File: src/rtl/pixel_ray_scheduler.sv
// pixel_ray_scheduler
// Frame sequencer for the ray-tracing pipeline. Walks the screen in raster
// order, issues one tagged ray request per pixel, waits for the matching
// response (or gives up after TIMEOUT cycles) and hands the result plus its
// framebuffer address to the colour stage as a one-cycle write.
//
// Handshakes (both channels): a transfer happens on a rising edge where
// valid and ready are both high. The request payload (req_x_o, req_y_o,
// req_tag_o) is held stable while req_valid_o is high and req_ready_i is
// low. rsp_ready_o is high in every cycle after reset. Every accepted
// response either completes the pixel in WAIT (tag match) or is counted as
// stale and dropped.
module pixel_ray_scheduler #(
  parameter int H_RES   = 640,
  parameter int V_RES   = 480,
  parameter int ADDR_W  = 19,
  parameter int TIMEOUT = 1024
) (
  input  logic              clk_i,
  input  logic              rst_i,
  input  logic              start_i,
  input  logic              continuous_i,
  // ray request channel
  output logic              req_valid_o,
  input  logic              req_ready_i,
  output logic [11:0]       req_x_o,
  output logic [11:0]       req_y_o,
  output logic [3:0]        req_tag_o,
  // ray response channel
  input  logic              rsp_valid_i,
  output logic              rsp_ready_o,
  input  logic [3:0]        rsp_tag_i,
  input  logic              rsp_hit_i,
  input  logic [35:0]       rsp_loc_i,
  // colour stage write port
  output logic              pix_we_o,
  output logic [ADDR_W-1:0] pix_addr_o,
  output logic              pix_hit_o,
  output logic [35:0]       pix_loc_o,
  // status
  output logic              busy_o,
  output logic              frame_done_o,
  output logic [15:0]       timeout_count_o,
  output logic [15:0]       stale_count_o,
  // debug: current FSM state (0 IDLE, 1 ISSUE, 2 WAIT, 3 WRITE)
  output logic [1:0]        state_o
);

  localparam int CNT_W = $clog2(TIMEOUT);
  localparam logic [CNT_W-1:0] WAIT_LAST = CNT_W'(TIMEOUT - 1);
  localparam logic [11:0]      X_LAST    = 12'(H_RES - 1);
  localparam logic [11:0]      Y_LAST    = 12'(V_RES - 1);
  localparam logic [15:0]      CNT_MAX   = 16'hFFFF;

  typedef enum logic [1:0] {
    S_IDLE  = 2'd0,
    S_ISSUE = 2'd1,
    S_WAIT  = 2'd2,
    S_WRITE = 2'd3
  } state_t;

  state_t state_q, state_d;

  // pixel position and running framebuffer address
  logic [11:0]       x_q, y_q;
  logic [ADDR_W-1:0] addr_q;
  // tag_q is the tag for the next request; out_tag_q is the tag in flight
  logic [3:0]        tag_q, out_tag_q;
  logic [CNT_W-1:0]  wait_cnt_q;

  // registered outputs
  logic              req_valid_q, req_valid_d;
  logic              busy_q, busy_d;
  logic              pix_we_q, pix_we_d;
  logic              frame_done_q, frame_done_d;
  logic [ADDR_W-1:0] pix_addr_q, pix_addr_d;
  logic              pix_hit_q;
  logic [35:0]       pix_loc_q;
  logic              rsp_ready_q;
  logic [15:0]       timeout_cnt_q, stale_cnt_q;

  // handshake and event decode
  logic req_hs, rsp_acc, rsp_match, wait_expire;
  logic last_x, last_y, last_pix;

  assign req_hs      = (state_q == S_ISSUE) && req_ready_i;
  assign rsp_acc     = rsp_valid_i && rsp_ready_q;
  assign rsp_match   = (state_q == S_WAIT) && rsp_acc && (rsp_tag_i == out_tag_q);
  // a matching response in the final wait cycle wins over the timeout
  assign wait_expire = (state_q == S_WAIT) && !rsp_match && (wait_cnt_q == WAIT_LAST);
  assign last_x      = (x_q == X_LAST);
  assign last_y      = (y_q == Y_LAST);
  assign last_pix    = last_x && last_y;

  // FSM state register
  always_ff @(posedge clk_i) begin
    if (rst_i) begin
      state_q <= S_IDLE;
    end else begin
      state_q <= state_d;
    end
  end

  // FSM next-state logic
  always_comb begin
    state_d = state_q;
    unique case (state_q)
      S_IDLE:  if (start_i) state_d = S_ISSUE;
      S_ISSUE: if (req_hs) state_d = S_WAIT;
      S_WAIT:  if (rsp_match || wait_expire) state_d = S_WRITE;
      S_WRITE: begin
        if (last_pix && !continuous_i) state_d = S_IDLE;
        else                           state_d = S_ISSUE;
      end
      default: state_d = S_IDLE;
    endcase
  end

  // FSM output decode: outputs are computed from the next state so that
  // every output port comes straight from a flop
  always_comb begin
    req_valid_d  = (state_d == S_ISSUE);
    busy_d       = (state_d != S_IDLE);
    pix_we_d     = (state_d == S_WRITE);
    // WRITE is only entered from WAIT, where x/y still name the current pixel
    frame_done_d = (state_d == S_WRITE) && last_pix;
    pix_addr_d   = (state_d == S_WRITE) ? addr_q : pix_addr_q;
  end

  // output registers
  always_ff @(posedge clk_i) begin
    if (rst_i) begin
      req_valid_q  <= 1'b0;
      busy_q       <= 1'b0;
      pix_we_q     <= 1'b0;
      frame_done_q <= 1'b0;
      pix_addr_q   <= '0;
      rsp_ready_q  <= 1'b0;
    end else begin
      req_valid_q  <= req_valid_d;
      busy_q       <= busy_d;
      pix_we_q     <= pix_we_d;
      frame_done_q <= frame_done_d;
      pix_addr_q   <= pix_addr_d;
      rsp_ready_q  <= 1'b1;
    end
  end

  // raster walk: position and address advance incrementally in WRITE
  always_ff @(posedge clk_i) begin
    if (rst_i) begin
      x_q    <= '0;
      y_q    <= '0;
      addr_q <= '0;
    end else if (state_q == S_IDLE && start_i) begin
      x_q    <= '0;
      y_q    <= '0;
      addr_q <= '0;
    end else if (state_q == S_WRITE) begin
      if (last_x) begin
        x_q <= '0;
        if (last_y) begin
          y_q    <= '0;
          addr_q <= '0;
        end else begin
          y_q    <= y_q + 12'd1;
          addr_q <= addr_q + ADDR_W'(1);
        end
      end else begin
        x_q    <= x_q + 12'd1;
        addr_q <= addr_q + ADDR_W'(1);
      end
    end
  end

  // request tags and per-pixel wait counter
  always_ff @(posedge clk_i) begin
    if (rst_i) begin
      tag_q      <= '0;
      out_tag_q  <= '0;
      wait_cnt_q <= '0;
    end else if (req_hs) begin
      out_tag_q  <= tag_q;
      tag_q      <= tag_q + 4'd1;
      wait_cnt_q <= '0;
    end else if (state_q == S_WAIT && !rsp_match && !wait_expire) begin
      wait_cnt_q <= wait_cnt_q + CNT_W'(1);
    end
  end

  // pixel result capture: response payload on a match, zeros on timeout
  always_ff @(posedge clk_i) begin
    if (rst_i) begin
      pix_hit_q <= 1'b0;
      pix_loc_q <= '0;
    end else if (rsp_match) begin
      pix_hit_q <= rsp_hit_i;
      pix_loc_q <= rsp_loc_i;
    end else if (wait_expire) begin
      pix_hit_q <= 1'b0;
      pix_loc_q <= '0;
    end
  end

  // saturating timeout and stale-response counters
  always_ff @(posedge clk_i) begin
    if (rst_i) begin
      timeout_cnt_q <= '0;
      stale_cnt_q   <= '0;
    end else begin
      if (wait_expire && timeout_cnt_q != CNT_MAX) begin
        timeout_cnt_q <= timeout_cnt_q + 16'd1;
      end
      if (rsp_acc && !rsp_match && stale_cnt_q != CNT_MAX) begin
        stale_cnt_q <= stale_cnt_q + 16'd1;
      end
    end
  end

  assign req_valid_o     = req_valid_q;
  assign req_x_o         = x_q;
  assign req_y_o         = y_q;
  assign req_tag_o       = tag_q;
  assign rsp_ready_o     = rsp_ready_q;
  assign pix_we_o        = pix_we_q;
  assign pix_addr_o      = pix_addr_q;
  assign pix_hit_o       = pix_hit_q;
  assign pix_loc_o       = pix_loc_q;
  assign busy_o          = busy_q;
  assign frame_done_o    = frame_done_q;
  assign timeout_count_o = timeout_cnt_q;
  assign stale_count_o   = stale_cnt_q;
  assign state_o         = state_q;

endmodule

File: config.mk
export PLATFORM = asap7
export DESIGN_NAME = pixel_ray_scheduler
export DESIGN_NICKNAME = d
export VERILOG_FILES = /design/src/rtl/pixel_ray_scheduler.sv
export SDC_FILE = /design/constraint.sdc
export NUM_CORES = 1
export LEC_CHECK = 0
export BUFFER_PORTS_ARGS = -buffer_cell BUFx2_ASAP7_75t_R
export CORE_MARGIN = 2
export CORE_UTILIZATION = 32
export CORNER = TC
export CTS_CLUSTER_SIZE = 10
export DETAILED_ROUTE_END_ITERATION = 6
export SETUP_SLACK_MARGIN = 5.0
export SLEW_MARGIN = 15
export SYNTH_ARGS = -nofsm -noshare
export SYNTH_HDL_FRONTEND = slang
export SYNTH_SLANG_ARGS = --single-unit
File: constraint.sdc
# times in ps, capacitances in fF
create_clock -name clk_i -period 340 [get_ports clk_i]
set_input_delay 51 -clock clk_i [delete_from_list [all_inputs] [get_ports clk_i]]
set_output_delay 51 -clock clk_i [all_outputs]
set_load 1 [all_outputs]
==> impl_metrics.json, run 1 <==
{
  "status": "finished, final reports clean",
  "p_leak_nw": 134,
  "nets": 1113,
  "clock_latency_ps": 88,
  "ys_warn_count": 1,
  "crit_fanout": 39,
  "wl_m2_um": 1100,
  "yosysUniqueCellTypes": 36,
  "setup.worst_path.class": "reg2reg",
  "syn-cell-area_um2": 108,
  "drc_errors": 0,
  "relSlewSlack_pct": 46.3,
  "die_w_um": 22.3,
  "clockRootBuffer": "BUFx4",
  "cp.arrival_ps": 394,
  "cpPeakStageDelay_ps": 64,
  "p_per_area_nw_per_um2": 8620,
  "wire_per_inst_um": 2.13,
  "syn_inst": 839,
  "crit_required_ps": 420,
  "final_area_um2": 134,
  "synth_area_leaders": "DFFHQNx1 42%, NAND2x1 7.2%, INVx1 5.6%, OA211x2 5.0%, AOI21x1 4.8%",
  "yosysTopAreaCell": "DFFHQNx1",
  "wl_m3_um": 1120,
  "timing.fmax_mhz": 3180,
  "fin_tns_setup_ps": 0,
  "m4_length_um": 280,
  "overflow": 0,
  "avgViaCountPerCell": 6.64,
  "post_cts_resized": 0,
  "power_mw": 1.15,
  "track_usage_pct": 6.16,
  "routed.top_layer": "M5",
  "first_iter_violations": 157,
  "dr.pass1.iters": 4,
  "ys_seq_area_share_pct": 42.3,
  "clk_pin_slew_ps": 18,
  "cts_tree": "done",
  "grt_pass1_wl_um": 3980,
  "final_core_utilization_pct": 40.6,
  "holdWs_ps": 4.10,
  "die_height_um": 22.3,
  "vias": 8057,
  "avgSynthCellArea_um2": 0.128,
  "synthSimpleGateAreaFrac_pct": 27.5,
  "drive_gt1_share_pct": 41.1,
  "endpoint_kind": "flip-flop",
  "ys_seq_elements": 156,
  "rsz0062_at_grt": "false",
  "synth_most_common_cell": "DFFHQNx1",
  "place_area_um2": 124,
  "dieArea_um2": 499,
  "hp-start": "rsp_loc_i[23]",
  "synth_commonest_cells": "156 x DFFHQNx1, 138 x INVx1, 88 x NAND2x1",
  "timing.rr.end": "pix_addr_o[10]",
  "drv_cap": 0,
  "fillerInstances": 1584,
  "worstReg2RegStart": "wait_cnt_q[4]",
  "synth_compound_area_share_pct": 18.3,
  "finalCriticalPeriod_ps": 315,
  "worstSetupStartpointType": "flip-flop",
  "pin_count": 170,
  "numPortBuffers": 169,
  "drtAntennaViolNets": 0,
  "fin_skew_ps": 6.75,
  "report.final.slew_viol_count": 0,
  "diodes": 0,
  "clock_sinks": 156,
  "std_cell_rows": 67,
  "synthFlopType": "DFFHQNx1",
  "worst_pin_slew_ps": 172,
  "synth_comb_area_leader": "simple AND/OR/NAND/NOR gates",
  "gp_congestion": 0.546,
  "vdd_drop_max_mv": 3.31,
  "initial_core_util_pct": 32.6,
  "syn_to_final_growth_pct": 24.5,
  "fp.coreArea_um2": 330,
  "setup_viol": 0,
  "hold_viol_final": 0,
  "synth_top_area_share_pct": 42.3,
  "final.period_utilization_pct": 92.6,
  "htree_levels": 4,
  "async_reset_ff_share_pct": 0,
  "hold_path_end": "pix_loc_o[23]",
  "crit_path_top_delay_cell": "DFFHQNx1",
  "grt_max_degree": 47,
  "synth_adder_area_share_pct": 0,
  "cts-buffers-inserted": 17,
  "hp-class": "in2reg",
  "min_path_cells": 4,
  "r2r_slack_ps": 25,
  "wl_um": 2580,
  "cts.path.max_buffers": 2,
  "dp_hpwl_um": 1900,
  "grt_pass1_vias": 7381,
  "reg2reg_depth": 6,
  "postCtsSetupRepairBufs": 0,
  "path_cells": "OR4x2, NOR3x1, AO32x2, BUFx6f, NAND2x1, OA211x2",
  "synth_xor_area_share_pct": 2.98,
  "syn_nets": 886
}
==> through the flow <==
stage,setup WS (ps),cells
after floorplan,34.7,839
after global placement,33.2,1133
after detailed placement,31.2,1133
after CTS,29.7,1204
after global routing,15.6,1213
final,25.3,1213
==> worst max path at each step <==
stage | from | endpoint | slack, ps | depth (start not counted)
finish | wait_cnt_q[4] | pix_addr_o[10] | 25 | 6
global route | state_o[1] | wait_cnt_q[6] | 16 | 6
CTS | wait_cnt_q[4] | timeout_count_o[12] | 30 | 5
detailed placement | state_o[1] | wait_cnt_q[6] | 31 | 6
global placement | wait_cnt_q[4] | timeout_count_o[12] | 33 | 5
floorplan | state_o[0] | addr_q[11] | 35 | 7
==> cell families (layout without fill, tap and decap cells) <==
kind of cell / count (synthesis) / after routing
AND/OR/NAND/NOR: 316 / 316
buffers and inverters: 181 / 421
AO/OA/AOI/OAI: 166 / 166
flip-flops: 156 / 156
XOR/XNOR: 20 / 20
==> placed cells by master (no fill, tap or decap), types with 19 or more instances in the layout <==
master / Yosys / routed
AO21x1: 24 / 24
DFFHQNx1: 156 / 156
INVx1: 138 / 137
BUFx3: 6 / 28
OA211x2: 46 / 46
BUFx10: 0 / 19
OAI21x1: 27 / 27
NAND2x1: 88 / 88
OR4x1: 25 / 25
AND3x1: 44 / 44
AND2x2: 22 / 22
AOI21x1: 44 / 44
BUFx2: 31 / 217
OR2x2: 53 / 53
OR3x1: 34 / 34
==> timing repair <==
| item | in CTS | in global routing |
|---|---|---|
| endpoints found under the setup margin | 0 | 0 |
| endpoints found under the hold margin | 38 | 9 |
| hold buffers | 39 | 9 |
==> sequential cells by signal, summed over array words and instances, names as in the netlist, 10 cells and up <==
register and flops:
addr_q 19, wait_cnt_q 10, pix_loc_o 36, timeout_count_o 16, stale_count_o 16, req_x_o 12
pix_addr_o 19, req_y_o 12
==> routing by layer <==
metal  up-vias  GRT usage, %
M7           -             0
M6           0             0
M5           0          1.64
M4          80          3.34
M3         417          11.0
M2        4322          14.3
M1        3238             -
==> critical path, delay by kind of cell, from the launching register on <==
family,cells,cell delay (ps)
AOI/OAI and AO/OA,2,83
buffers and inverters,1,36
DFF,1,64
and+or+nand+nor,3,110
==> where the power goes <==
part	switching [mW]	internal, mW	total, mW
Combinational	0.0358	0.0306	0.0664
Clock	0.252	0.285	0.537
Sequential	0.00290	0.548	0.551
==> final cells by class <==
class                   count  area [µm²]  area share (%)
clock inverters            12        2.65            1.98
repair buffers            250        19.1            14.2
inverters                 139        6.11            4.56
flip-flops and latches    156        45.5            34.0
clock buffers              20        4.21            3.15
well taps                 134        3.91            2.92
multi-input cells         502        52.5            39.2
(Power assumes the default switching activity.)
==> run 2, diff against run 1 <==
--- a/config.mk
+++ b/config.mk
@@ -11,6 +11,7 @@
 export CORNER = TC
 export CTS_CLUSTER_SIZE = 10
 export DETAILED_ROUTE_END_ITERATION = 6
+export REMOVE_ABC_BUFFERS = 1
 export SETUP_SLACK_MARGIN = 5.0
 export SLEW_MARGIN = 15
 export SYNTH_ARGS = -nofsm -noshare
==> constraint.sdc (replaced) <==
# times in ps, capacitances in fF
create_clock -name clk_i -period 370 [get_ports clk_i]
set_input_delay 55.5 -clock clk_i [delete_from_list [all_inputs] [get_ports clk_i]]
set_output_delay 55.5 -clock clk_i [all_outputs]
set_load 1 [all_outputs]
==> impl_metrics.json, run 2 (same netlist as run 1, synthesis figures left out) <==
{
  "path_cells": "BUFx3, INVx2, AND5x1, AO32x2, BUFx10, OR2x2, AOI21x1",
  "clock_latency_ps": 87,
  "setup_slack_ps": 43.5,
  "dp_cells": 1113,
  "hold_viol_final": 0,
  "fin_skew_ps": 7.54,
  "crit_path_top_delay_cell": "DFFHQNx1",
  "std_cell_rows": 67,
  "endpoint_kind": "flip-flop",
  "cts.path.max_buffers": 2,
  "dr.pass1.iters": 4,
  "vdd_drop_max_mv": 3.50,
  "post_cts_resized": 0,
  "r2r_slack_ps": 44,
  "p_per_area_nw_per_um2": 8190,
  "avgViaCountPerCell": 6.50,
  "status": "finished, final reports clean",
  "numPortBuffers": 169,
  "place_area_um2": 122,
  "dp_slack_ps": 49.0,
  "initial_core_util_pct": 32.6,
  "wl_m3_um": 1120,
  "clock_sinks": 156,
  "fin_tns_setup_ps": 0,
  "cpPeakStageDelay_ps": 67,
  "crit_fanout": 76,
  "rsz0062_at_grt": "false",
  "setup_viol": 0,
  "drive_gt1_share_pct": 39.4,
  "wire_per_inst_um": 2.04,
  "cpLargestDelayFamily": "buffers and inverters",
  "first_iter_violations": 173,
  "routed.top_layer": "M5",
  "die_w_um": 22.3,
  "stdcell_count": 1183,
  "syn_to_final_growth_pct": 22.8,
  "p_leak_nw": 129,
  "crit_required_ps": 446,
  "m4_length_um": 204,
  "setup.worst_path.class": "reg2reg",
  "drc_errors": 0,
  "report.final.slew_viol_count": 0,
  "fp.coreArea_um2": 330,
  "grt_max_degree": 77,
  "clockRootBuffer": "BUFx4",
  "holdWs_ps": 8.17,
  "cts_hold_buf": 37,
  "power_mw": 1.08,
  "relSlewSlack_pct": 60.7,
  "cts-buffers-inserted": 17,
  "drv_cap": 0,
  "diodes": 0,
  "final.period_utilization_pct": 88.2,
  "dp_hpwl_um": 1830,
  "largest_reg_flops": 36,
  "nets": 1083,
  "worstSetupStartpointType": "flip-flop",
  "drtAntennaViolNets": 0,
  "track_usage_pct": 5.84,
  "dieArea_um2": 499,
  "clk_pin_slew_ps": 20,
  "worst_pin_slew_ps": 126,
  "pin_count": 170,
  "finalCriticalPeriod_ps": 326,
  "timing.fmax_mhz": 3060,
  "wl_m2_um": 948,
  "grt_pass1_vias": 7293,
  "final_core_utilization_pct": 40.0,
  "layout_common_cells": "207 x BUFx2, 156 x DFFHQNx1, 137 x INVx1",
  "layout_commonest_cell": "BUFx2",
  "hp-class": "in2reg",
  "die_height_um": 22.3,
  "critPathBufInv": 3,
  "postCtsSetupRepairBufs": 0,
  "wl_um": 2410,
  "overflow": 0,
  "cp.arrival_ps": 402,
  "final_area_um2": 132,
  "htree_levels": 4,
  "grt_pass1_wl_um": 3770,
  "cts_tree": "done",
  "gp_congestion": 0.549,
  "vias": 7694
}
run 2: cell types whose count changed in the layout (fill, tap and decap cells not counted), sizes merged:
cell	previous run	this run
BUF	270	240
CKINVDC	6	8
INV	145	143
run 2: final timing paths:
| check | start | endpoint | depth (start not counted) |
|---|---|---|---|
| max | state_o[1] | pix_loc_o[17] | 7 |
| min | rsp_loc_i[30] | pix_loc_o[30] | 4 |
| max reg2reg | state_o[1] | pix_loc_o[17] | 7 |
| min reg2reg | wait_cnt_q[9] | wait_cnt_q[9] | 1 |
run 2: power breakdown:
part / internal, mW / switching [mW] / total [mW] / leakage [nW]
Clock: 0.276 / 0.243 / 0.519 / 8.72
Sequential: 0.503 / 0.00323 / 0.507 / 34.2
Combinational: 0.0251 / 0.0315 / 0.0567 / 86.4
run 2: final cells by class:
| cell class | instances | area (µm²) |
|---|---|---|
| repair buffers | 220 | 16.5 |
| inverters | 139 | 6.11 |
| fillers | 1616 | 198 |
| clock inverters | 12 | 3.22 |
| multi-input cells | 502 | 52.5 |
| flip-flops and latches | 156 | 45.5 |
| well taps | 134 | 3.91 |
| clock buffers | 20 | 4.36 |
run 2: tightest hold or removal path, delay by kind of cell:
kind | cells | cell delay (ps)
buffers and inverters | 2 | 32
AO/OA/AOI/OAI | 1 | 9
AND/OR/NAND/NOR | 1 | 12
run 2: routing by layer:
metal  global-route usage, %  up-vias
M2                      12.3     4022
M5                      2.45        0
M7                         0        -
M6                         0        0
M4                      2.71      134
M1                         -     3178
M3                      11.2      360
==> run 3, diff against run 2 <==
--- a/config.mk
+++ b/config.mk
@@ -11,7 +11,6 @@
 export CORNER = TC
 export CTS_CLUSTER_SIZE = 10
 export DETAILED_ROUTE_END_ITERATION = 6
-export REMOVE_ABC_BUFFERS = 1
 export SETUP_SLACK_MARGIN = 5.0
 export SLEW_MARGIN = 15
 export SYNTH_ARGS = -nofsm -noshare
==> impl_metrics.json, run 3 (same netlist as run 1, synthesis figures left out) <==
{
  "final.period_utilization_pct": 91.8,
  "syn_to_final_growth_pct": 22.2,
  "die_w_um": 22.3,
  "cts_tree": "done",
  "worstSetupStartpointType": "flip-flop",
  "cts-buffers-inserted": 17,
  "vdd_drop_max_mv": 3.51,
  "m4_length_um": 269,
  "clock_latency_ps": 88,
  "clockRootBuffer": "BUFx4",
  "largest_reg_flops": 36,
  "dp_cells": 1115,
  "seqCellArea_um2": 45.5,
  "report.final.slew_viol_count": 0,
  "drv_cap": 0,
  "layout_commonest_cell": "BUFx2",
  "gp_congestion": 0.537,
  "dieArea_um2": 499,
  "die_height_um": 22.3,
  "htree_levels": 4,
  "dp_hpwl_um": 1870,
  "avgViaCountPerCell": 6.56,
  "crit_fanout": 7,
  "status": "finished, final reports clean",
  "endpoint_kind": "flip-flop",
  "cpLargestDelayFamily": "simple AND/OR/NAND/NOR gates",
  "layout_common_cells": "206 x BUFx2, 156 x DFFHQNx1, 137 x INVx1",
  "p_per_area_nw_per_um2": 8780,
  "timing.fmax_mhz": 2940,
  "crit_path_top_delay_cell": "DFFHQNx1",
  "wl_m2_um": 1070,
  "nets": 1084,
  "overflow": 0,
  "critPathBufInv": 1,
  "diodes": 0,
  "grt_pass1_vias": 7243,
  "relSlewSlack_pct": 46.7,
  "first_iter_violations": 116,
  "grt_pass1_wl_um": 3890,
  "finalCriticalPeriod_ps": 340,
  "crit_required_ps": 441,
  "fillerInstances": 1612,
  "dr.pass1.iters": 4,
  "numPortBuffers": 169,
  "std_cell_rows": 67,
  "multi_input_area_um2": 52.5,
  "hold_viol_final": 0,
  "stdcell_count": 1183,
  "fin_tns_setup_ps": 0,
  "initial_core_util_pct": 32.6,
  "cp.arrival_ps": 411,
  "rsz0062_at_grt": "false",
  "cts.path.max_buffers": 2,
  "path_cells": "OR5x1, OR3x1, BUFx3, OR4x1, NAND2x1, OA211x2",
  "vias": 7761,
  "cpPeakStageDelay_ps": 79,
  "grt_max_degree": 45,
  "fin_skew_ps": 6.46,
  "pin_count": 170,
  "track_usage_pct": 6.04,
  "setup.worst_path.class": "reg2reg",
  "drtAntennaViolNets": 0,
  "wl_m3_um": 1090,
  "wl_um": 2510,
  "clk_pin_slew_ps": 17,
  "clock_sinks": 156,
  "drive_gt1_share_pct": 39.4,
  "drc_errors": 0,
  "wire_per_inst_um": 2.12,
  "worst_pin_slew_ps": 171,
  "p_leak_nw": 131,
  "fp.coreArea_um2": 330,
  "setup_viol": 0,
  "hp-class": "in2reg"
}
[run 3: tightest hold or removal path: cells and delay by family]
kind                   cells  cell delay [ps]
AO/OA/AOI/OAI              1                9
buffers and inverters      2               32
AND/OR/NAND/NOR            1               12
[run 3: final timing paths]
| path | slack (ps) | cells after the start | to | from |
|---|---|---|---|---|
| worst max register to register | 30 | 6 | addr_q[11] | state_o[1] |
| worst max-delay path | 30 | 6 | addr_q[11] | state_o[1] |
| worst min register to register | 54 | 1 | wait_cnt_q[9] | wait_cnt_q[9] |
| worst min-delay path | 10 | 4 | pix_loc_o[25] | rsp_loc_i[25] |
[run 3: cell type report]
type | count | share of cell area [%]
Clock buffer | 29 | 5.18
Inverter | 139 | 4.65
Timing Repair Buffer | 221 | 12.6
Multi-Input combinational cell | 502 | 39.9
Sequential cell | 156 | 34.6
Clock inverter | 2 | 0.111
Tap cell | 134 | 2.97
[run 3: power by group]
group | total, mW | internal, mW | switching, mW | leakage, nW
Combinational | 0.0557 | 0.0246 | 0.0310 | 86.7
Clock | 0.590 | 0.391 | 0.198 | 10.6
Sequential | 0.509 | 0.506 | 0.00328 | 34.2
[run 3: metrics by stage]
step	setup slack, ps	hold slack (ps)	power, mW	area [µm²]	util (%)
floorplan	64.7	51.1	0.560	108	-
global placement	38.3	52.2	0.575	122	36.9
finish	30.3	9.90	1.15	131	39.8
detailed placement	37.7	53.3	0.575	122	36.9
CTS	32.2	5.90	1.16	131	39.8
global route	21.3	3.68	1.18	131	39.8
[run 3: repair_timing]
action                                 CTS  global route
hold buffers                            37             0
endpoints found under the hold margin   37             0
setup buffers                            0             0
resized for setup                        0             0
[run 3: metal layers]
layer | track usage, % | share of wire (%)
M4 | 3.05 | 11
M3 | 10.7 | 43
M6 | 0 | 0
M7 | 0 | 0
M5 | 1.81 | 3.1
M2 | 14.1 | 43
